--- src/rtl/module_display_mux.sv ---
`timescale 1ns/1ps
`default_nettype none
// ============================================================================
//  Module   : module_display_mux
//  Purpose  : Time-multiplexed 7-segment display driver. Each scan tick steps
//             to the next digit; every digit is preceded by an all-anodes-off
//             blank interval to stop ghosting. Display data is copied into
//             shadow registers once per frame, so a frame never tears.
//  Ports    : clk_10Mhz_i   system clock
//             reset_i       synchronous, active-high reset
//             scan_tick_i   one-cycle advance pulse from the scan divider
//             enable_i      1 = display active, 0 = all digits off
//             data_i        hex value, nibble k shown on digit k
//             dp_i          decimal point per digit, 1 = lit
//             lz_blank_i    1 = suppress leading zeros
//             anodo_o       digit enables, active-low, one-hot-low
//             catodo_o      segments {g,f,e,d,c,b,a}, active-low
//             dp_o          decimal-point segment, active-low
//             frame_done_o  one-cycle pulse when a frame's data is latched
//  Revision : 1.0 - initial release
// ============================================================================
module module_display_mux #(
    parameter int N_DIGITS     = 4,
    parameter int BLANK_CYCLES = 16
) (
    input  logic                  clk_10Mhz_i,
    input  logic                  reset_i,
    input  logic                  scan_tick_i,
    input  logic                  enable_i,
    input  logic [4*N_DIGITS-1:0] data_i,
    input  logic [N_DIGITS-1:0]   dp_i,
    input  logic                  lz_blank_i,
    output logic [N_DIGITS-1:0]   anodo_o,
    output logic [6:0]            catodo_o,
    output logic                  dp_o,
    output logic                  frame_done_o
);

    localparam int c_IDX_W        = $clog2(N_DIGITS);
    localparam int c_CNT_W        = (BLANK_CYCLES > 1) ? $clog2(BLANK_CYCLES) : 1;
    // With BLANK_CYCLES = 0 the terminal count is 0, giving a one-cycle blank.
    localparam int c_BLANK_LAST_I = (BLANK_CYCLES > 0) ? BLANK_CYCLES - 1 : 0;
    localparam logic [c_CNT_W-1:0]  c_BLANK_LAST = c_BLANK_LAST_I[c_CNT_W-1:0];
    localparam logic [c_IDX_W-1:0]  c_IDX_LAST   = c_IDX_W'(N_DIGITS - 1);
    localparam logic [N_DIGITS-1:0] c_ONE        = N_DIGITS'(1);
    localparam logic [N_DIGITS-1:0] c_ANODES_OFF = '1;
    localparam logic [6:0]          c_SEGS_OFF   = 7'h7F;

    typedef enum logic [1:0] {
        S_IDLE  = 2'd0,
        S_BLANK = 2'd1,
        S_SHOW  = 2'd2
    } state_t;

    state_t                r_state;
    logic [c_IDX_W-1:0]    r_idx;
    logic [c_CNT_W-1:0]    r_cnt;
    logic [4*N_DIGITS-1:0] r_shadow_data;
    logic [N_DIGITS-1:0]   r_shadow_dp;
    logic [N_DIGITS-1:0]   r_anodo;
    logic [6:0]            r_catodo;
    logic                  r_dp;
    logic                  r_frame_done;

    logic [3:0]            w_nibble;
    logic [N_DIGITS-1:0]   w_digit_blank;
    logic [6:0]            w_seg_show;
    logic [N_DIGITS-1:0]   w_anode_show;
    logic                  w_last_digit;
    logic [c_IDX_W-1:0]    w_idx_next;

    // Active-low hex decode, bit order {g,f,e,d,c,b,a}.
    function automatic logic [6:0] f_hex7(input logic [3:0] v);
        logic [6:0] seg;
        case (v)
            4'h0:    seg = 7'b1000000;
            4'h1:    seg = 7'b1111001;
            4'h2:    seg = 7'b0100100;
            4'h3:    seg = 7'b0110000;
            4'h4:    seg = 7'b0011001;
            4'h5:    seg = 7'b0010010;
            4'h6:    seg = 7'b0000010;
            4'h7:    seg = 7'b1111000;
            4'h8:    seg = 7'b0000000;
            4'h9:    seg = 7'b0010000;
            4'hA:    seg = 7'b0001000;
            4'hB:    seg = 7'b0000011;
            4'hC:    seg = 7'b1000110;
            4'hD:    seg = 7'b0100001;
            4'hE:    seg = 7'b0000110;
            default: seg = 7'b0001110;
        endcase
        return seg;
    endfunction

    // Leading-zero mask: walk from the most significant digit down while the
    // nibbles stay zero. Digit 0 is never masked so a zero value reads "0".
    always_comb begin
        logic w_zero_run;
        w_zero_run    = 1'b1;
        w_digit_blank = '0;
        for (int k = N_DIGITS - 1; k >= 0; k--) begin
            w_zero_run       = w_zero_run && (r_shadow_data[4*k +: 4] == 4'h0);
            w_digit_blank[k] = w_zero_run && lz_blank_i && (k != 0);
        end
    end

    assign w_nibble     = r_shadow_data[{r_idx, 2'b00} +: 4];
    assign w_seg_show   = w_digit_blank[r_idx] ? c_SEGS_OFF : f_hex7(w_nibble);
    assign w_anode_show = ~(c_ONE << r_idx);
    assign w_last_digit = (r_idx == c_IDX_LAST);
    assign w_idx_next   = w_last_digit ? '0 : r_idx + 1'b1;

    // Outputs are loaded on the same edge that moves the state, so they always
    // describe the state the machine has just entered.
    always_ff @(posedge clk_10Mhz_i) begin
        if (reset_i) begin
            r_state       <= S_IDLE;
            r_idx         <= '0;
            r_cnt         <= '0;
            r_shadow_data <= '0;
            r_shadow_dp   <= '0;
            r_anodo       <= c_ANODES_OFF;
            r_catodo      <= c_SEGS_OFF;
            r_dp          <= 1'b1;
            r_frame_done  <= 1'b0;
        end else begin
            r_frame_done <= 1'b0;
            if (!enable_i) begin
                // Shadow registers intentionally keep their contents.
                r_state  <= S_IDLE;
                r_idx    <= '0;
                r_cnt    <= '0;
                r_anodo  <= c_ANODES_OFF;
                r_catodo <= c_SEGS_OFF;
                r_dp     <= 1'b1;
            end else begin
                case (r_state)
                    S_IDLE: begin
                        r_state       <= S_BLANK;
                        r_idx         <= '0;
                        r_cnt         <= '0;
                        r_shadow_data <= data_i;
                        r_shadow_dp   <= dp_i;
                        r_frame_done  <= 1'b1;
                        r_anodo       <= c_ANODES_OFF;
                        r_catodo      <= c_SEGS_OFF;
                        r_dp          <= 1'b1;
                    end
                    S_BLANK: begin
                        // Ticks arriving here are dropped, not queued.
                        if (r_cnt == c_BLANK_LAST) begin
                            r_state  <= S_SHOW;
                            r_cnt    <= '0;
                            r_anodo  <= w_anode_show;
                            r_catodo <= w_seg_show;
                            r_dp     <= ~r_shadow_dp[r_idx];
                        end else begin
                            r_cnt <= r_cnt + 1'b1;
                        end
                    end
                    S_SHOW: begin
                        // Leaving SHOW on the tick means a held tick can only
                        // advance once; BLANK ignores the remainder.
                        if (scan_tick_i) begin
                            r_state  <= S_BLANK;
                            r_cnt    <= '0;
                            r_idx    <= w_idx_next;
                            r_anodo  <= c_ANODES_OFF;
                            r_catodo <= c_SEGS_OFF;
                            r_dp     <= 1'b1;
                            if (w_last_digit) begin
                                r_shadow_data <= data_i;
                                r_shadow_dp   <= dp_i;
                                r_frame_done  <= 1'b1;
                            end
                        end
                    end
                    default: begin
                        r_state  <= S_IDLE;
                        r_idx    <= '0;
                        r_cnt    <= '0;
                        r_anodo  <= c_ANODES_OFF;
                        r_catodo <= c_SEGS_OFF;
                        r_dp     <= 1'b1;
                    end
                endcase
            end
        end
    end

    assign anodo_o      = r_anodo;
    assign catodo_o     = r_catodo;
    assign dp_o         = r_dp;
    assign frame_done_o = r_frame_done;

endmodule
`default_nettype wire

--- config.mk ---
export PLATFORM = ihp-sg13g2
export DESIGN_NAME = module_display_mux
export DESIGN_NICKNAME = d
export VERILOG_FILES = /design/src/rtl/module_display_mux.sv
export SDC_FILE = /design/constraint.sdc
export NUM_CORES = 1
export LEC_CHECK = 0
export BUFFER_PORTS_ARGS = -buffer_cell sg13g2_buf_2
export CAP_MARGIN = 20
export CORE_MARGIN = 30
export CORE_UTILIZATION = 55
export DETAILED_ROUTE_END_ITERATION = 16
export PLACE_DENSITY = 0.8
export SETUP_SLACK_MARGIN = 0.02
export SLEW_MARGIN = 20
export SYNTH_ARGS = -nofsm -noshare
export SYNTH_HDL_FRONTEND = slang
export SYNTH_SLANG_ARGS = --single-unit
--- constraint.sdc ---
create_clock -name clk_10Mhz_i -period 2.2 [get_ports clk_10Mhz_i]
set_input_delay 0.11 -clock clk_10Mhz_i [delete_from_list [all_inputs] [get_ports clk_10Mhz_i]]
set_output_delay 0.11 -clock clk_10Mhz_i [all_outputs]
set_load 0.005 [all_outputs]
--- ihp-sg13g2_excerpts/config.mk ---
# From ihp-sg13g2/config.mk (excerpt)
# A value set with ?= is a default, which the design's own settings replace.
export DONT_USE_CELLS += \
sg13g2_lgcp_1 \
sg13g2_sighold \
sg13g2_slgcp_1 \
sg13g2_dfrbp_2
export CORE_MARGIN ?= 17.5
export PLACE_DENSITY ?= 0.65
export MIN_ROUTING_LAYER    ?= Metal2
export MAX_ROUTING_LAYER    ?= Metal5
--- ihp-sg13g2_excerpts/tech.lef ---
# From ihp-sg13g2/lef/sg13g2_tech.lef (excerpt)
LAYER Metal1
  TYPE ROUTING ;
  DIRECTION HORIZONTAL ;
  PITCH 0.42 ;
  WIDTH 0.16 ;
END Metal1
LAYER Metal2
  TYPE ROUTING ;
  DIRECTION VERTICAL ;
  PITCH 0.48 ;
  WIDTH 0.20 ;
END Metal2
LAYER Metal3
  TYPE ROUTING ;
  DIRECTION HORIZONTAL ;
  PITCH 0.42 ;
  WIDTH 0.20 ;
END Metal3
LAYER Metal4
  TYPE ROUTING ;
  DIRECTION VERTICAL ;
  PITCH 0.48 ;
  WIDTH 0.20 ;
END Metal4
LAYER Metal5
  TYPE ROUTING ;
  DIRECTION HORIZONTAL ;
  PITCH 0.42 ;
  WIDTH 0.20 ;
END Metal5
# From ihp-sg13g2/lef/sg13g2_stdcell.lef (excerpt)
SITE CoreSite
  CLASS CORE ;
  SIZE 0.48 BY 3.78 ;
END CoreSite
--- ihp-sg13g2_excerpts/setRC.tcl ---
# From ihp-sg13g2/setRC.tcl (excerpt)
# kohm/um and pF/um, for estimates until the routed wires are extracted.
set_layer_rc -layer Metal2 -resistance 2.53519E-03 -capacitance 1.69121E-04
set_layer_rc -layer Metal3 -resistance 1.54329E-03 -capacitance 1.82832E-04
set_layer_rc -layer Metal4 -resistance 6.31424E-04 -capacitance 1.66454E-04
set_layer_rc -layer Metal5 -resistance 6.84051E-04 -capacitance 8.57431E-05
set_wire_rc -signal -resistance 2.07259E-03 -capacitance 1.73072E-04
set_wire_rc -clock -resistance 2.48603E-03 -capacitance 1.44812E-04
--- ihp-sg13g2_excerpts/cells.lib ---
/* Excerpt of the cell library that the flow read, with its values unchanged. It holds, for a
   selection of cell families, the type with the most total area after synthesis of the first run.
   Some cells of the worst setup path after layout of the first run are included. Some of that
   path's arcs have their delay table, in full. Other cells, attributes and tables are omitted. */
/* ihp-sg13g2/lib/sg13g2_stdcell_typ_1p20V_25C.lib */
library (sg13g2_stdcell_typ_1p20V_25C) {
  delay_model : table_lookup;
  capacitive_load_unit (1,pf);
  leakage_power_unit : "1pW";
  time_unit : "1ns";
  voltage_unit : "1V";
  input_threshold_pct_fall : 50;
  input_threshold_pct_rise : 50;
  nom_temperature : 25;
  nom_voltage : 1.2;
  output_threshold_pct_fall : 50;
  output_threshold_pct_rise : 50;
  slew_lower_threshold_pct_fall : 20;
  slew_lower_threshold_pct_rise : 20;
  slew_upper_threshold_pct_fall : 80;
  slew_upper_threshold_pct_rise : 80;
  operating_conditions (sg13g2_stdcell_typ_1p20V_25C) {
    process : 1;
    temperature : 25;
    voltage : 1.2;
  }
  lu_table_template (TIMING_DELAY_7x7ds1) {
    variable_1 : input_net_transition;
    variable_2 : total_output_net_capacitance;
  }
  cell (sg13g2_a21oi_1) {
    area : 9.072;
    cell_leakage_power : 114.477;
    pin (Y) {
      direction : "output";
      function : "!((A1*A2)+B1)";
      max_capacitance : 0.3;
    }
    pin (A1) {
      direction : "input";
      capacitance : 0.00301392;
      rise_capacitance : 0.00298592;
      fall_capacitance : 0.00304192;
    }
    pin (A2) {
      direction : "input";
      capacitance : 0.00304949;
      rise_capacitance : 0.00309582;
      fall_capacitance : 0.00300316;
    }
    pin (B1) {
      direction : "input";
      capacitance : 0.00287829;
      rise_capacitance : 0.0029488;
      fall_capacitance : 0.00280779;
    }
  }
  cell (sg13g2_dfrbpq_1) {
    area : 48.9888;
    cell_leakage_power : 510.516;
    pin (Q) {
      direction : "output";
      function : "IQ";
      max_capacitance : 0.3;
      timing () {
        related_pin : "CLK";
        timing_sense : non_unate;
        timing_type : rising_edge;
        cell_rise (TIMING_DELAY_7x7ds1) {
          index_1 ("0.0186, 0.0966, 0.174, 0.3294, 0.6408, 1.263, 2.5074");
          index_2 ("0.001, 0.0234, 0.039, 0.0648, 0.108, 0.18, 0.3");
          values ( \
            "0.156312, 0.221556, 0.264872, 0.336742, 0.456284, 0.655461, 0.98727", \
            "0.193883, 0.259702, 0.303134, 0.374646, 0.494267, 0.693571, 1.02603", \
            "0.219552, 0.28525, 0.328671, 0.400172, 0.519756, 0.718981, 1.05283", \
            "0.258003, 0.323679, 0.367198, 0.438686, 0.558207, 0.75734, 1.0894", \
            "0.313349, 0.378983, 0.422406, 0.494019, 0.613563, 0.812697, 1.14462", \
            "0.389671, 0.455303, 0.498808, 0.570266, 0.689911, 0.889149, 1.22102", \
            "0.492522, 0.55849, 0.601935, 0.673454, 0.793027, 0.992345, 1.32417" \
          );
        }
      }
    }
    pin (CLK) {
      direction : "input";
      capacitance : 0.00276968;
      rise_capacitance : 0.00296935;
      fall_capacitance : 0.00253673;
    }
    pin (D) {
      direction : "input";
      capacitance : 0.00141962;
      rise_capacitance : 0.00140953;
      fall_capacitance : 0.00142972;
    }
    pin (RESET_B) {
      direction : "input";
      capacitance : 0.00508666;
      rise_capacitance : 0.00509659;
      fall_capacitance : 0.00507838;
    }
    ff (IQ,IQN) {
      clear : "RESET_B'";
      clocked_on : "CLK";
      next_state : "D";
    }
  }
  cell (sg13g2_mux4_1) {
    area : 38.1024;
    cell_leakage_power : 464.975;
    pin (X) {
      direction : "output";
      function : "(A0*(!S0*!S1))+(A1*(S0*!S1))+(A2*(!S0*S1))+(A3*(S0*S1))";
      max_capacitance : 0.3;
    }
    pin (A0) {
      direction : "input";
      capacitance : 0.0027824;
      rise_capacitance : 0.00282588;
      fall_capacitance : 0.00273892;
    }
    pin (A1) {
      direction : "input";
      capacitance : 0.00275974;
      rise_capacitance : 0.00280055;
      fall_capacitance : 0.00271894;
    }
    pin (A2) {
      direction : "input";
      capacitance : 0.00278105;
      rise_capacitance : 0.0028228;
      fall_capacitance : 0.0027393;
    }
    pin (A3) {
      direction : "input";
      capacitance : 0.00284281;
      rise_capacitance : 0.00288339;
      fall_capacitance : 0.00280222;
    }
    pin (S0) {
      direction : "input";
      capacitance : 0.00824878;
      rise_capacitance : 0.00983066;
      fall_capacitance : 0.0066669;
    }
    pin (S1) {
      direction : "input";
      capacitance : 0.00501805;
      rise_capacitance : 0.0050733;
      fall_capacitance : 0.0049628;
    }
  }
  cell (sg13g2_nand2_1) {
    area : 7.2576;
    cell_leakage_power : 81.2456;
    pin (Y) {
      direction : "output";
      function : "!(A*B)";
      max_capacitance : 0.3;
    }
    pin (A) {
      direction : "input";
      capacitance : 0.00288593;
      rise_capacitance : 0.00292764;
      fall_capacitance : 0.00284422;
    }
    pin (B) {
      direction : "input";
      capacitance : 0.00297812;
      rise_capacitance : 0.00309603;
      fall_capacitance : 0.0028602;
    }
  }
  cell (sg13g2_nand3_1) {
    area : 9.072;
    pin (Y) {
      direction : "output";
      function : "!(A*B*C)";
      max_capacitance : 0.3;
      timing () {
        related_pin : "B";
        timing_sense : negative_unate;
        timing_type : combinational;
        cell_fall (TIMING_DELAY_7x7ds1) {
          index_1 ("0.0186, 0.0966, 0.174, 0.3294, 0.6408, 1.263, 2.5074");
          index_2 ("0.001, 0.0234, 0.039, 0.0648, 0.108, 0.18, 0.3");
          values ( \
            "0.0533148, 0.188643, 0.281644, 0.435409, 0.692412, 1.12095, 1.83511", \
            "0.0793009, 0.223065, 0.316535, 0.470481, 0.727995, 1.15692, 1.87092", \
            "0.0964369, 0.254611, 0.349713, 0.504202, 0.761771, 1.19054, 1.9057", \
            "0.119542, 0.308527, 0.411013, 0.569884, 0.82877, 1.25777, 1.97299", \
            "0.151558, 0.395689, 0.514605, 0.689952, 0.960926, 1.39386, 2.10871", \
            "0.19783, 0.52577, 0.675432, 0.886294, 1.19177, 1.65365, 2.38264", \
            "0.268195, 0.709684, 0.911292, 1.18024, 1.55747, 2.09096, 2.88425" \
          );
        }
      }
    }
    pin (A) {
      direction : "input";
      capacitance : 0.00287977;
      rise_capacitance : 0.00291574;
      fall_capacitance : 0.0028438;
    }
    pin (B) {
      direction : "input";
      capacitance : 0.00300949;
      rise_capacitance : 0.00311491;
      fall_capacitance : 0.00290407;
    }
    pin (C) {
      direction : "input";
      capacitance : 0.00297917;
      rise_capacitance : 0.00310025;
      fall_capacitance : 0.00285809;
    }
  }
  cell (sg13g2_nor2_1) {
    area : 7.2576;
    cell_leakage_power : 82.9235;
    pin (Y) {
      direction : "output";
      function : "!(A+B)";
      max_capacitance : 0.3;
    }
    pin (A) {
      direction : "input";
      capacitance : 0.00304068;
      rise_capacitance : 0.00301218;
      fall_capacitance : 0.00306918;
    }
    pin (B) {
      direction : "input";
      capacitance : 0.00291906;
      rise_capacitance : 0.00299277;
      fall_capacitance : 0.00284534;
    }
  }
}
# The excerpt's cells in the synthesized netlist of the first run
[synth_cells_by_type]
columns = ["cell", "count", "total_area_um2"]
rows = [
  ["dfrbpq_1", 41, 2008.5],
  ["nand2_1", 49, 355.6],
  ["a21oi_1", 37, 335.7],
  ["mux4_1", 5, 190.5],
  ["nor2_1", 14, 101.6],
  ["nand3_1", 3, 27.2],
  ["types not in the excerpt (27)", 88, 921.2],
  ["total", 237, 3940.4],
]

# Worst setup path after layout of the first run, arc by arc
# With extracted wires. A load is pins plus wire; the timer also models wire resistance, so a delay can differ from the table's value at that load.
[layout_path_start]
path_kind = "register to register"
launch_clk_at_ns = 0.2270
[layout_path_arcs]
columns = ["cell", "pins", "edge_in_out", "input_wire_delay_ns", "in_slew_ns", "load_cap_pF", "arc_delay_ns", "t_out_ns"]
rows = [
  ["dfrbpq_1", "CLK -> Q", "rise -> rise", 0.0000, 0.0429, 0.0542, 0.3184, 0.5454],
  ["buf_1", "A -> X", "rise -> rise", 0.0007, 0.2240, 0.0291, 0.1970, 0.7431],
  ["nand3_1", "B -> Y", "rise -> fall", 0.0001, 0.1254, 0.0039, 0.1053, 0.8484],
  ["nand2_1", "B -> Y", "fall -> rise", 0.0000, 0.0763, 0.0073, 0.0670, 0.9154],
  ["nand3_1", "C -> Y", "rise -> fall", 0.0000, 0.0514, 0.0306, 0.2482, 1.1637],
  ["buf_1", "A -> X", "fall -> fall", 0.0001, 0.2660, 0.0334, 0.2041, 1.3678],
  ["nand2_1", "B -> Y", "fall -> rise", 0.0004, 0.1110, 0.0090, 0.0851, 1.4533],
  ["a21oi_1", "A2 -> Y", "rise -> fall", 0.0001, 0.0636, 0.0046, 0.0764, 1.5298],
]
[layout_path_end]
arrival_time_ns = 1.5298
required_ns = 2.3092
setup_slack_ns = 0.7794

==> out/summary.md, run 1 <==
The run finished with clean final reports. The number of max-fanout violations in the final report was 0. Input and output buffers added on the ports amount to 37. By area, the combinational part of the netlist is dominated by simple AND/OR/NAND/NOR gates. Synthesis handed over a netlist of 237 instances. The tools report the number of placed I/O pins as 38. The maximum vdd drop is 0.00312 V, and the maximum number of buffers from clock root to sink is 2. The post-route netlist has 16.3% of its cells at a drive strength greater than 1. Die span in x: 145 um.

The global placement routability congestion is 0.501. In this run the critical register-to-register path is launched from r_idx[0]$_SDFFE_PP0P_. Setup violations remaining at the end of the flow were counted as 0. TritonCTS built the clock tree. Counting distinct cell types in the post-synthesis netlist gives 33.

For this design the ratio of total power to cell area is 309 nW/um^2. The HPWL after detailed placement is 5680 um. For the maximum clock skew at final layout, the log shows 3.07 ps. In this run the standard cell core region covers 6990 um^2. The synthesized netlist devotes 13.6% of its cell area to compound gates. The flow inserted 0 tap cells. The analysis attributes to cell leakage a power of 161 nW. The total routed wirelength was 7100 um; the insertion delay to the later sink of the worst-skew pair was 230 ps. The run gives 0 as the count of inserted antenna diode cells. In this run the most critical hold path is launched from reset_i.

In the synthesized netlist, mux cells make up 5.30% of the area. The tool flagged a number of max-cap violations equal to 0. The tools report the largest net degree at the start of global routing as 9.

For the worst setup path, the data required time is 2310 ps. Total power for the finished layout comes to 1.43 mW. At the pin with the least slew margin, the transition time is 266 ps.

The critical path arrival was 1530 ps; the quantity of hold-fixing buffers added after cts was 0. Layout net count: 351. The via count normalized by instance count is 5.44, and the y dimension of the die is 145 um. For the worst max-slew margin expressed relative to the limit, the log shows 89.4%.

The run gives 0 as the residual DRC count. The path class of the tightest hold or removal check is input pin to flip-flop. Row generation in the floorplan step produced 22 rows.

The full die area was 20900 um^2; the clock transition time at the flip-flop clock pins of the worst setup and hold paths was 40 ps. Final worst-path cycle share: 64.6%. Before antenna repair, the detailed router went through 4 iterations.

The hold violation count in the final report is 0, and the register bit total from synthesis is 41. Setup repair after global routing left no endpoint under its margin. The synthesis warning total was 1; the wire length of the first global-routing pass was 11100 um. The total of cells resized after clock tree synthesis is 0.

The number of post-CTS setup repair buffers is 0. STA classifies the critical path endpoint as a flip-flop. The post-synthesis share of cell area spent on and, or, nand and nor gates was 21.3%. The critical path in this run is classified as flip-flop to flip-flop. The average wire length per cell after detail routing works out to 21.5 um.

The detailed router finished its first iteration with 117 violations. Once detail routing completed, the nets flagged for antenna violations numbered 0. A synthesized cell averages 16.6 um^2. In the synthesized netlist the dominant register cell turns out to be dfrbpq_1. Root buffer cell: buf_4.

For this run, the register share of the synthesized area comes to 51.0%. The initial core utilization is 56.4%. In this run the worst path has a maximum fanout of 8.

Summing every instance area after synthesis gives 3940 um^2. The worst path in the final design needs a cycle of 1420 ps, including I/O delays and setup. Summed over all failing endpoints, the final setup total negative slack is 0 ps. For this run, the total global-route usage over all layers was measured as 4.62%.

The area growth from synthesis to layout is 17.8%. The worst setup path is launched from a flip-flop. Global routing finished with a remaining overflow of 0. The final number of max-transition violations was 0. Tracing the worst setup path back leads to its startpoint at r_idx[0]$_SDFFE_PP0P_. Static timing analysis puts the maximum clock frequency at 704 MHz. The detailed router placed 1800 vias in this run.

Counting the fill cells in the layout gives 380. Summing the areas of all xor and xnor instances in the mapped netlist gives 1.11% of the synthesized area. The initial antenna violation count is 0. The number of global-route vias before repair was 1811. The H-tree generated during clock tree synthesis spans 3 levels. The total clock buffers created by CTS is 9, and the number of sinks driven by the clock tree is 41.
[state kept, by name, indices dropped and copies added, names as in the netlist]
| signal | count |
|---|---|
| anodo_o | 4 |
| r_shadow_dp | 4 |
| r_state | 2 |
| frame_done_o | 1 |
| r_cnt | 4 |
| catodo_o | 7 |
| r_shadow_data | 16 |
| r_idx | 2 |
| dp_o | 1 |
[stage by stage]
step / cells / area (um^2) / hold slack, ps / setup slack [ps] / utilization, %
2_1_floorplan: 277 / 4230 / 163 / 1140 / -
3_3_place_gp: 315 / 4470 / 278 / 860 / 64.1
3_5_place_dp: 315 / 4470 / 282 / 789 / 64.1
4_1_cts: 331 / 4640 / 40.8 / 773 / 66.5
5_1_grt: 331 / 4640 / 26.3 / 615 / 66.5
6_report: 331 / 4640 / 39.8 / 779 / 66.5
[cell type report]
class,count,area (um^2),share of cell area [%]
Sequential cell,41,2010,43.3
Multi-Input combinational cell,164,1630,35.1
Timing Repair Buffer,53,452,9.73
Tie cell,41,298,6.41
Clock buffer,9,131,2.81
Inverter,16,88.9,1.91
Clock inverter,7,38.1,0.821
[metal layers]
layer	up-vias	track usage, %	part of all wire, %	wire length (um)
Metal1	981	-	-	-
Metal2	800	11.6	54	3810
Metal3	19	7.34	45	3220
Metal4	0	0	1.0	72
Metal5	-	0	0	0
[report_power, final]
part | total (mW) | switching [mW] | internal (mW)
Combinational | 0.0927 | 0.0536 | 0.0391
Sequential | 1.01 | 0.00997 | 0.999
Clock | 0.333 | 0.173 | 0.160
Total | 1.43 | 0.237 | 1.20
[synth_stat cells (2+ instances only)]
| master | n | area, um^2 |
|---|---|---|
| nand2_1 | 49 | 356 |
| dfrbpq_1 | 41 | 2010 |
| a21oi_1 | 37 | 336 |
| inv_1 | 15 | 81.6 |
| nor2_1 | 14 | 102 |
| a22oi_1 | 13 | 141 |
| buf_2 | 8 | 72.6 |
| mux4_1 | 5 | 191 |
| nand2b_1 | 5 | 45.4 |
| nor3_1 | 5 | 45.4 |
| o21ai_1 | 5 | 45.4 |
| and3_1 | 3 | 38.1 |
| nand3_1 | 3 | 27.2 |
| nor2b_1 | 3 | 27.2 |
| nor4_1 | 3 | 32.7 |
| or2_1 | 3 | 27.2 |
| buf_1 | 2 | 14.5 |
| buf_4 | 2 | 29.0 |
| buf_8 | 2 | 47.2 |
| nand3b_1 | 2 | 25.4 |
| nor2_2 | 2 | 21.8 |
| nor2b_2 | 2 | 25.4 |
| nor3_2 | 2 | 32.7 |
| xnor2_1 | 2 | 29.0 |
[placed cells by master, fill, tap and decap left out, drive strengths merged, types with 3 or more instances in the layout]
| master | Yosys | routed |
|---|---|---|
| dfrbpq | 41 | 41 |
| inv | 16 | 23 |
| nor4 | 3 | 3 |
| tiehi | 1 | 41 |
| nand2b | 5 | 5 |
| nor2 | 16 | 16 |
| a22oi | 13 | 13 |
| nand2 | 49 | 49 |
| buf | 15 | 62 |
| a21oi | 37 | 37 |
| and3 | 3 | 3 |
| nand3 | 3 | 3 |
| or2 | 3 | 3 |
| nor3 | 7 | 7 |
| nor2b | 5 | 5 |
| o21ai | 5 | 5 |
| mux4 | 5 | 5 |
[path summary, 6_finish.rpt]
path | slack (ps) | cells past startpoint | end
min reg2reg | 290 | 2 | anodo_o[2]$_SDFFE_PP1P_
max reg2reg | 780 | 7 | r_shadow_data[13]$_SDFFE_PP0P_
min | 40 | 2 | r_shadow_data[6]$_SDFFE_PP0P_
max | 780 | 7 | r_shadow_data[13]$_SDFFE_PP0P_
[worst max-delay path, stage by stage (launching register included)]
cell      delay, ps
dfrbpq_1        320
buf_1           200
nand3_1         110
nand2_1          70
nand3_1         250
buf_1           200
nand2_1          90
a21oi_1          80
[cell families (layout without fill, tap and decap cells)]
family / Yosys count / in the layout
DFF: 41 / 41
muxes: 6 / 6
buffers and inverters: 31 / 85
and+or+nand+nor: 99 / 99
other: 1 / 41
xor gates and xnor gates: 3 / 3
AOI/OAI and AO/OA: 56 / 56
Note: power is estimated with default switching activity, not from simulation.
==> inputs of run 2 (changes only) <==
--- a/config.mk
+++ b/config.mk
@@ -5,12 +5,13 @@
 export SDC_FILE = /design/constraint.sdc
 export NUM_CORES = 1
 export LEC_CHECK = 0
+export ABC_AREA = 1
 export BUFFER_PORTS_ARGS = -buffer_cell sg13g2_buf_2
 export CAP_MARGIN = 20
 export CORE_MARGIN = 30
-export CORE_UTILIZATION = 55
+export CORE_UTILIZATION = 51
 export DETAILED_ROUTE_END_ITERATION = 16
-export PLACE_DENSITY = 0.8
+export PLACE_DENSITY = 0.77
 export SETUP_SLACK_MARGIN = 0.02
 export SLEW_MARGIN = 20
 export SYNTH_ARGS = -nofsm -noshare
==> constraint.sdc (replaced) <==
create_clock -name clk_10Mhz_i -period 1.3 [get_ports clk_10Mhz_i]
set_input_delay 0.065 -clock clk_10Mhz_i [delete_from_list [all_inputs] [get_ports clk_10Mhz_i]]
set_output_delay 0.065 -clock clk_10Mhz_i [all_outputs]
set_load 0.005 [all_outputs]
==> run 2 against run 1 <==
  * Register-to-register slack worse by 650 ps
  * Clock-buffer cell count unchanged
  * Non-clock buffer count rose by 5
  * Critical path depth up 2
  * First-iteration DRC count up 10%
==> out/summary.md, run 2 <==
The tools report the via count of the routed design as 1943 (was 1800). Setup repair after global routing could not meet its margin everywhere. The tools report the worst max-slew margin expressed relative to the limit as 92.9% (was 89.4%). The synthesized instance count came out at 279 (was 237). The global placement routability congestion was 0.497 (was 0.501); the wire length on Metal3 was 3180 um (was 3220 um).

The flip-flop count of the largest register, all copies and words added is 16 (unchanged). Library cell occupying the most area in the post-synthesis netlist: dfrbpq_1 (unchanged). The transition time of the tightest slew-check pin works out to 179 ps (was 266 ps). The cell area after layout was 4850 um^2 (was 4640 um^2). For the combinational share of power, the log shows 8.6% (was 6.5%).

The count of inserted antenna diode cells was 0 (unchanged). For the insertion delay to the later sink of the worst-skew pair, the log shows 230 ps (about the same). The wire length on Metal4 came out at 210 um (was 72 um). Die span in x: 149 um (was 145 um).

The tools report the worst reg2reg path endpoint as catodo_o[0]$_SDFFE_PP1P_ (was r_shadow_data[13]$_SDFFE_PP0P_). The number of H-tree levels was 3 (unchanged); the number of global-route vias before repair was 1993 (was 1811). The root buffer cell was buf_4 (unchanged). The tools report the beginning of the worst register-to-register path as r_idx[0]$_SDFFE_PP0P_ (unchanged). The number of buffers added on ports came out at 37 (unchanged). The type of the tightest min-delay check was input pin to flip-flop (unchanged). The detailed-placement wirelength estimate is 5920 um (was 5680 um). Worst slack on hold paths: 37.7 ps (was 39.8 ps). The required time of the critical path is 1410 ps (was 2310 ps), and the total power density per cell area is 521 nW/um^2 (was 309 nW/um^2). The minimum clock period after layout was 1170 ps (was 1420 ps). The register ranked first by flip-flop count is r_shadow_data (unchanged). For the residual DRC count, the log shows 0 (unchanged). The via count normalized by instance count is 5.06 (was 5.44). Final number of max-transition violations: 0 (unchanged). The register area share after synthesis is 49.9% (was 51.0%). The critical path startpoint is r_idx[0]$_SDFFE_PP0P_ (unchanged). For the number of placed I/O pins, the log shows 38 (unchanged). The tools report the post-route core utilization as 63.1% (was 66.5%).

Cell area after synthesis: 4030 um^2 (was 3940 um^2). The clock transition time at the flip-flop clock pins of the worst setup and hold paths works out to 50 ps (was 40 ps). The run gives 0 (unchanged) as the initial antenna violation count. Main area contributors after synthesis: dfrbpq_1, a21oi_1, inv_1 (was dfrbpq_1, nand2_1, a21oi_1). The logs give 1280 ps (was 1530 ps) for the critical path arrival and 0 (unchanged) for the well-tap cell count.

The run finished with clean final reports. Commonest cells post-synth: inv_1, dfrbpq_1, a21oi_1 (was nand2_1, dfrbpq_1, a21oi_1). TritonCTS built the clock tree. For the worst-case register-to-register setup slack, the log shows 130 ps (was 780 ps).

The switching share of total power is 17.9% (was 16.5%). For the maximum clock skew at final layout, the log shows 7.52 ps (was 3.07 ps). The total power after layout was 2.52 mW (was 1.43 mW); the setup-violating endpoint count in the final report was 0 (unchanged). The hold violation count in the final report is 0 (unchanged).

The sequential group share of total power is 68.9% (was 70.4%), and the sum of negative setup slack is 0 ps (unchanged). The average wire length per cell after detail routing works out to 19.2 um (was 21.5 um). The tools report the capturing element of the worst setup path as catodo_o[0]$_SDFFE_PP1P_ (was r_shadow_data[13]$_SDFFE_PP0P_). The tools report the wire length of the first global-routing pass as 11600 um (was 11100 um). The relative contribution of the clock network to total power is 22.6% (was 23.2%), and the post-placement cell area is 4630 um^2 (was 4470 um^2). The maximum vdd drop is 0.00363 V (was 0.00312 V). The fraction of final layout cells sized beyond drive strength 1 was 19.8% (was 16.3%). The largest net degree at the start of global routing is 9 (unchanged), and the unique cell type count in the Yosys netlist is 22 (was 33). The tools report the maximum number of buffers from clock root to sink as 2 (unchanged).

The worst-case reg-to-reg path depth is 9 (was 7). The remaining global-route overflow is 0 (unchanged). The design internal power came out at 2.07 mW (was 1.20 mW). Most common cell in the netlist: inv_1 (was nand2_1).

The total routed wirelength is 7360 um (was 7100 um), and the number of max-fanout violations in the final report is 0 (unchanged). The number of standard-cell rows in the floorplan was 23 (was 22); the total clock buffers created by CTS was 9 (unchanged). The launching element type of the critical path is a flip-flop (unchanged). The run gives 129 (was 117) as the DRC marker count from the first detailed-route iteration. Full die area: 22200 um^2 (was 20900 um^2). The number of sinks driven by the clock tree is 41 (unchanged). The tools report the area of the core as 7680 um^2 (was 6990 um^2).

The logs give 4 (unchanged) for the length of the first detailed-routing pass in iterations and 853 MHz (was 704 MHz) for the maximum clock frequency. The number of max-cap violations came out at 0 (unchanged). The number of routed nets with antenna violations was 0 (unchanged); the synthesis-to-finish area growth was 20.4% (was 17.8%). Commonest cells after routing, fill and taps aside: inv_1, tiehi, dfrbpq_1, buf_2, a21oi_1 (was nand2_1, dfrbpq_1, tiehi). The tools report the global-route usage over all layers as 4.68% (was 4.62%).

The run gives 404 (was 351) as the layout net count. The run gives 188 nW (was 161 nW) as the static leakage. Register bit total from synthesis: 41 (unchanged). The kind of critical path was flip-flop to flip-flop (unchanged). The y dimension of the die came out at 149 um (was 145 um). The final worst-path cycle share is 90.2% (was 64.6%), and the average size of a mapped cell is 14.4 um^2 (was 16.6 um^2).

The synthesis warning total came out at 1 (unchanged). The net load switching power was 451 uW (was 237 uW); the number of cells on the worst hold path was 3 (was 2). The area share of the largest cell type after synthesis was 49.9% (was 51.0%). The most frequent standard cell in the layout excluding fill and tap cells was inv_1 (was nand2_1). The maximum net fanout on the critical path is 8 (unchanged), and the filler cell count is 461 (was 380). Endpoint type of the worst setup path: a flip-flop (unchanged).

The initial core utilization is 52.5% (was 56.4%). The post-route Metal2 wirelength was 3970 um (was 3810 um). The predominant post-synthesis flop cell was dfrbpq_1 (unchanged).
[run 2: changes by cell type after synthesis, sizes merged, moves of 3 or more]
| cell | change |
|---|---|
| and3 | -3 |
| nor2 | +23 |
| inv | +35 |
| nand2 | -13 |
| a21oi | -5 |
| mux4 | -5 |
| nor4 | -3 |
| nand3 | +16 |
| o21ai | +19 |
| buf | -6 |
| a22oi | -4 |
| or2 | -3 |
[run 2: worst max-delay path, stage by stage (launching register included)]
cell and delay, ps:
dfrbpq_2 240, buf_1 130, nor2_1 50, nor3_1 130, nor2_2 100, inv_2 70, nand2_1 90, o21ai_1 110
nand2_1 70, a21oi_1 70
[run 2: what timing repair did]
| action | CTS | global route |
|---|---|---|
| gates resized for setup | 0 | 3 |
| hold buffers | 1 | 0 |
| setup endpoints to repair | 0 | 26 |
| setup buffers | 0 | 2 |
| endpoints found under the hold margin | 1 | 0 |
[run 2: per-layer routing]
metal	share of wire [%]	GRT usage, %
Metal3	43	7.67
Metal2	54	11.5
Metal4	2.9	0
Metal5	0	0
[run 2: area by class of cell]
type	count	area (um^2)	area share, %
clock buffers	9	131	2.69
clock inverters	7	38.1	0.786
inverters	51	288	5.95
multi-input cells	177	1570	32.3
flip-flops and latches	41	2010	41.5
tie cells	41	298	6.14
repair buffers	58	515	10.6
[run 2: stage by stage]
stage               setup WS (ps)  cells
global placement              104    365
CTS                          50.7    382
detailed placement           66.4    365
finish                        128    384
global route                 7.84    384
floorplan                     269    319
[run 2: power groups by stage]
stage	sequential, mW	combinational (mW)	clock (mW)
3_5_place_dp	1.76	0.207	0
4_1_cts	1.74	0.210	0.583
3_3_place_gp	1.76	0.202	0
5_1_grt	1.74	0.245	0.631
6_report	1.74	0.216	0.569
2_1_floorplan	1.75	0.152	0
[run 2: worst min-delay path by stage]
stage / startpoint / end / slack, ps
5_1_grt: data_i[3] / r_shadow_data[3]$_SDFFE_PP0P_ / 20
2_1_floorplan: reset_i / frame_done_o$_SDFF_PP0_ / 120
3_5_place_dp: reset_i / frame_done_o$_SDFF_PP0_ / 190
6_report: data_i[3] / r_shadow_data[3]$_SDFFE_PP0P_ / 40
3_3_place_gp: reset_i / frame_done_o$_SDFF_PP0_ / 190
4_1_cts: data_i[14] / r_shadow_data[14]$_SDFFE_PP0P_ / 30
[run 2: cell families (layout without fill, tap and decap cells)]
| logic type | count (synthesis) | after routing | share of synthesized area [%] |
|---|---|---|---|
| and+or+nand+nor | 110 | 110 | 23.2 |
| AOI/OAI and AO/OA | 67 | 67 | 15.7 |
| buffers and inverters | 60 | 125 | 11.1 |
| DFF | 41 | 41 | 49.9 |
| other | 1 | 41 | 0.180 |
==> inputs of run 3 (changes only) <==
--- a/config.mk
+++ b/config.mk
@@ -5,13 +5,13 @@
 export SDC_FILE = /design/constraint.sdc
 export NUM_CORES = 1
 export LEC_CHECK = 0
-export ABC_AREA = 1
 export BUFFER_PORTS_ARGS = -buffer_cell sg13g2_buf_2
 export CAP_MARGIN = 20
 export CORE_MARGIN = 30
 export CORE_UTILIZATION = 51
 export DETAILED_ROUTE_END_ITERATION = 16
-export PLACE_DENSITY = 0.77
+export HOLD_SLACK_MARGIN = 0.03
+export PLACE_DENSITY = 0.78
 export SETUP_SLACK_MARGIN = 0.02
 export SLEW_MARGIN = 20
 export SYNTH_ARGS = -nofsm -noshare
==> run 3 against run 2 <==
  * Clock skew fell by 2.9 ps
  * Register-to-register slack is essentially flat
  * Highest routed layer unchanged
  * Largest power group unchanged
  * Fmax down 1.3%
  * Clock-buffer cell count is the same
  * First-iteration DRC count up 1.6%
==> out/summary.md, run 3 (synthesis gave the netlist of run 1 again) <==
Beginning of the worst register-to-register path: r_idx[0]$_SDFFE_PP0P_ (unchanged). The via count of the routed design is 1889 (was 1943). The maximum vdd drop is 0.00545 V (was 0.00363 V), and the critical path arrival is 1280 ps (about the same). The most congested layer reported by global routing is Metal2 (unchanged). The root buffer cell is buf_4 (unchanged). The tools report the initial antenna violation count as 0 (unchanged). The logs give 5830 um (was 5920 um) for the detailed-placement wirelength estimate and 0 (unchanged) for the remaining global-route overflow. The Metal4 track demand over resource in global routing was 0% (unchanged); the number of buffers added on ports was 37 (unchanged). The full die area is 21900 um^2 (was 22200 um^2). The count of inserted antenna diode cells is 0 (unchanged).

For the sum of negative setup slack, the log shows 0 ps (unchanged). Setup repair after global routing left no endpoint under its margin. The number of max-fanout violations in the final report is 0 (unchanged). The area of the core was 7600 um^2 (was 7680 um^2); the clock transition time at the flip-flop clock pins of the worst setup and hold paths was 40 ps (was 50 ps).

Most frequent standard cell in the layout excluding fill and tap cells: nand2_1 (was inv_1). For the layout net count, the log shows 378 (was 404). TritonCTS built the clock tree. The hold violation count in the final report is 0 (unchanged). The tools report the maximum number of buffers from clock root to sink as 2 (unchanged).

The tools report the launching element type of the critical path as a flip-flop (unchanged). The run gives 7680 um (was 7360 um) as the total routed wirelength. The wire length of the first global-routing pass is 12300 um (was 11600 um), and the global placement routability congestion is 0.518 (was 0.497). The number of placed I/O pins was 38 (unchanged). Fraction of final layout cells sized beyond drive strength 1: 15.9% (was 19.8%). Commonest cells after routing, fill and taps aside: nand2_1, dfrbpq_1, tiehi (was inv_1, tiehi, dfrbpq_1, buf_2, a21oi_1). The flip-flop count of the largest register, all copies and words added is 16 (unchanged), and the number of H-tree levels is 3 (unchanged). The die span in x works out to 148 um (was 149 um). The worst max-slew margin expressed relative to the limit is 91.5% (was 92.9%). The worst-case register-to-register setup slack came out at 110 ps (was 130 ps). Total power after layout: 2.48 mW (was 2.52 mW).

The minimum clock period after layout was 1190 ps (was 1170 ps). The synthesis-to-finish area growth came out at 28.1% (was 20.4%). The maximum clock skew at final layout was 4.64 ps (was 7.52 ps). The worst reg2reg path endpoint was catodo_o[0]$_SDFFE_PP1P_ (unchanged). The length of the first detailed-routing pass in iterations is 4 (unchanged).

The total power density per cell area was 490 nW/um^2 (was 521 nW/um^2); the maximum net fanout on the critical path was 8 (unchanged). Worst hold endpoint: r_idx[1]$_SDFFE_PP0P_ (was r_shadow_data[3]$_SDFFE_PP0P_). The type of the tightest min-delay check was input pin to flip-flop (unchanged). Register ranked first by flip-flop count: r_shadow_data (unchanged). The number of max-cap violations was 0 (unchanged); the routing usage on Metal3 was 7.57% (was 7.67%). The static leakage is 187 nW (was 188 nW), and the via count normalized by instance count is 5.28 (was 5.06). The final number of max-transition violations was 0 (unchanged).

The insertion delay to the later sink of the worst-skew pair was 230 ps (about the same); the fraction of Metal2 tracks used by global routing was 13.2% (was 11.5%). The setup-violating endpoint count in the final report is 0 (unchanged), and the number of cells on the worst hold path is 3 (unchanged). The logs give 1400 ps (was 1410 ps) for the required time of the critical path and 0 (unchanged) for the total of cells resized after clock tree synthesis.

The average wire length per cell after detail routing is 21.5 um (was 19.2 um). The tools report the total clock buffers created by CTS as 9 (unchanged). The launch instance of the worst min-delay path was scan_tick_i (was data_i[3]). Number of sinks driven by the clock tree: 41 (unchanged).

The kind of critical path is flip-flop to flip-flop (unchanged). The transition time of the tightest slew-check pin was 213 ps (was 179 ps); the number of standard-cell rows in the floorplan was 23 (unchanged). The number of routed nets with antenna violations is 0 (unchanged). Global-route usage over all layers: 5.03% (was 4.68%). The run finished with clean final reports. The run gives 0 (unchanged) as the residual DRC count. The worst-case reg-to-reg path depth is 7 (was 9), and the well-tap cell count is 0 (unchanged). The final worst-path cycle share is 91.3% (was 90.2%). The initial core utilization is 51.9% (was 52.5%), and the maximum clock frequency is 842 MHz (was 853 MHz). Y dimension of the die: 148 um (was 149 um).

The logs give 131 (was 129) for the DRC marker count from the first detailed-route iteration and 9 (unchanged) for the largest net degree at the start of global routing. The number of global-route vias before repair is 1985 (was 1993). The tools report the endpoint type of the worst setup path as a flip-flop (unchanged).
run 3: cell count changes in the layout (fill, tap and decap cells not counted), moves of 5 or more:
cell / delta
nor2_1: -15
a21oi_1: +5
o21ai_1: -19
dlygate4sd3_1: +20
nand2_1: +22
nor2_2: -8
inv_1: -32
nand2_2: -9
nand3_1: -16
mux4_1: +5
run 3: per-stage QoR:
step | instance area [um^2] | setup WS (ps) | instances | util [%] | hold WS [ps]
2_1_floorplan | 4230 | 240 | 277 | - | 118
3_3_place_gp | 4530 | 185 | 320 | 59.7 | 198
3_5_place_dp | 4540 | 129 | 321 | 59.7 | 205
4_1_cts | 5050 | 119 | 358 | 66.5 | 77.0
5_1_grt | 5050 | 33.4 | 358 | 66.5 | 83.5
6_report | 5050 | 113 | 358 | 66.5 | 88.5
run 3: area by class of cell:
type	instances	area (um^2)
fillers	381	2550
clock buffers	9	131
flip-flops and latches	41	2010
tie cells	41	298
repair buffers	80	858
inverters	16	88.9
multi-input cells	164	1630
clock inverters	7	38.1
run 3: worst max path at each step:
stage | startpoint | slack, ps | end
final | r_idx[0]$_SDFFE_PP0P_ | 110 | catodo_o[0]$_SDFFE_PP1P_
after global routing | r_idx[1]$_SDFFE_PP0P_ | 30 | r_shadow_data[14]$_SDFFE_PP0P_
after CTS | r_idx[0]$_SDFFE_PP0P_ | 120 | catodo_o[0]$_SDFFE_PP1P_
after detailed placement | r_idx[0]$_SDFFE_PP0P_ | 130 | catodo_o[6]$_SDFFE_PP1P_
after global placement | r_idx[0]$_SDFFE_PP0P_ | 190 | catodo_o[6]$_SDFFE_PP1P_
after floorplan | r_idx[0]$_SDFFE_PP0P_ | 240 | catodo_o[3]$_SDFFE_PP1P_
run 3: routing by layer:
layer / vias to the layer above / wire length, um
Metal5: - / 0
Metal1: 1034 / -
Metal2: 827 / 4250
Metal4: 0 / 142
Metal3: 28 / 3290
run 3: report_power, final:
| group | switching, mW | internal, mW |
|---|---|---|
| clock | 0.295 | 0.270 |
| combinational | 0.0992 | 0.103 |
| sequential | 0.0176 | 1.69 |
| total | 0.412 | 2.06 |
run 3: critical path, cell delays in order (launching register included):
cell      delay, ps
dfrbpq_1        200
buf_8            90
mux4_1          280
buf_1           140
nand2_1         100
nor3_1          100
nor3_1           50
a22oi_1          90
run 3: what timing repair did:
| item | CTS | global route |
|---|---|---|
| hold buffers | 21 | 0 |
| setup buffers | 0 | 0 |
| endpoints found under the setup margin | 0 | 0 |
| hold endpoints to repair | 20 | 0 |
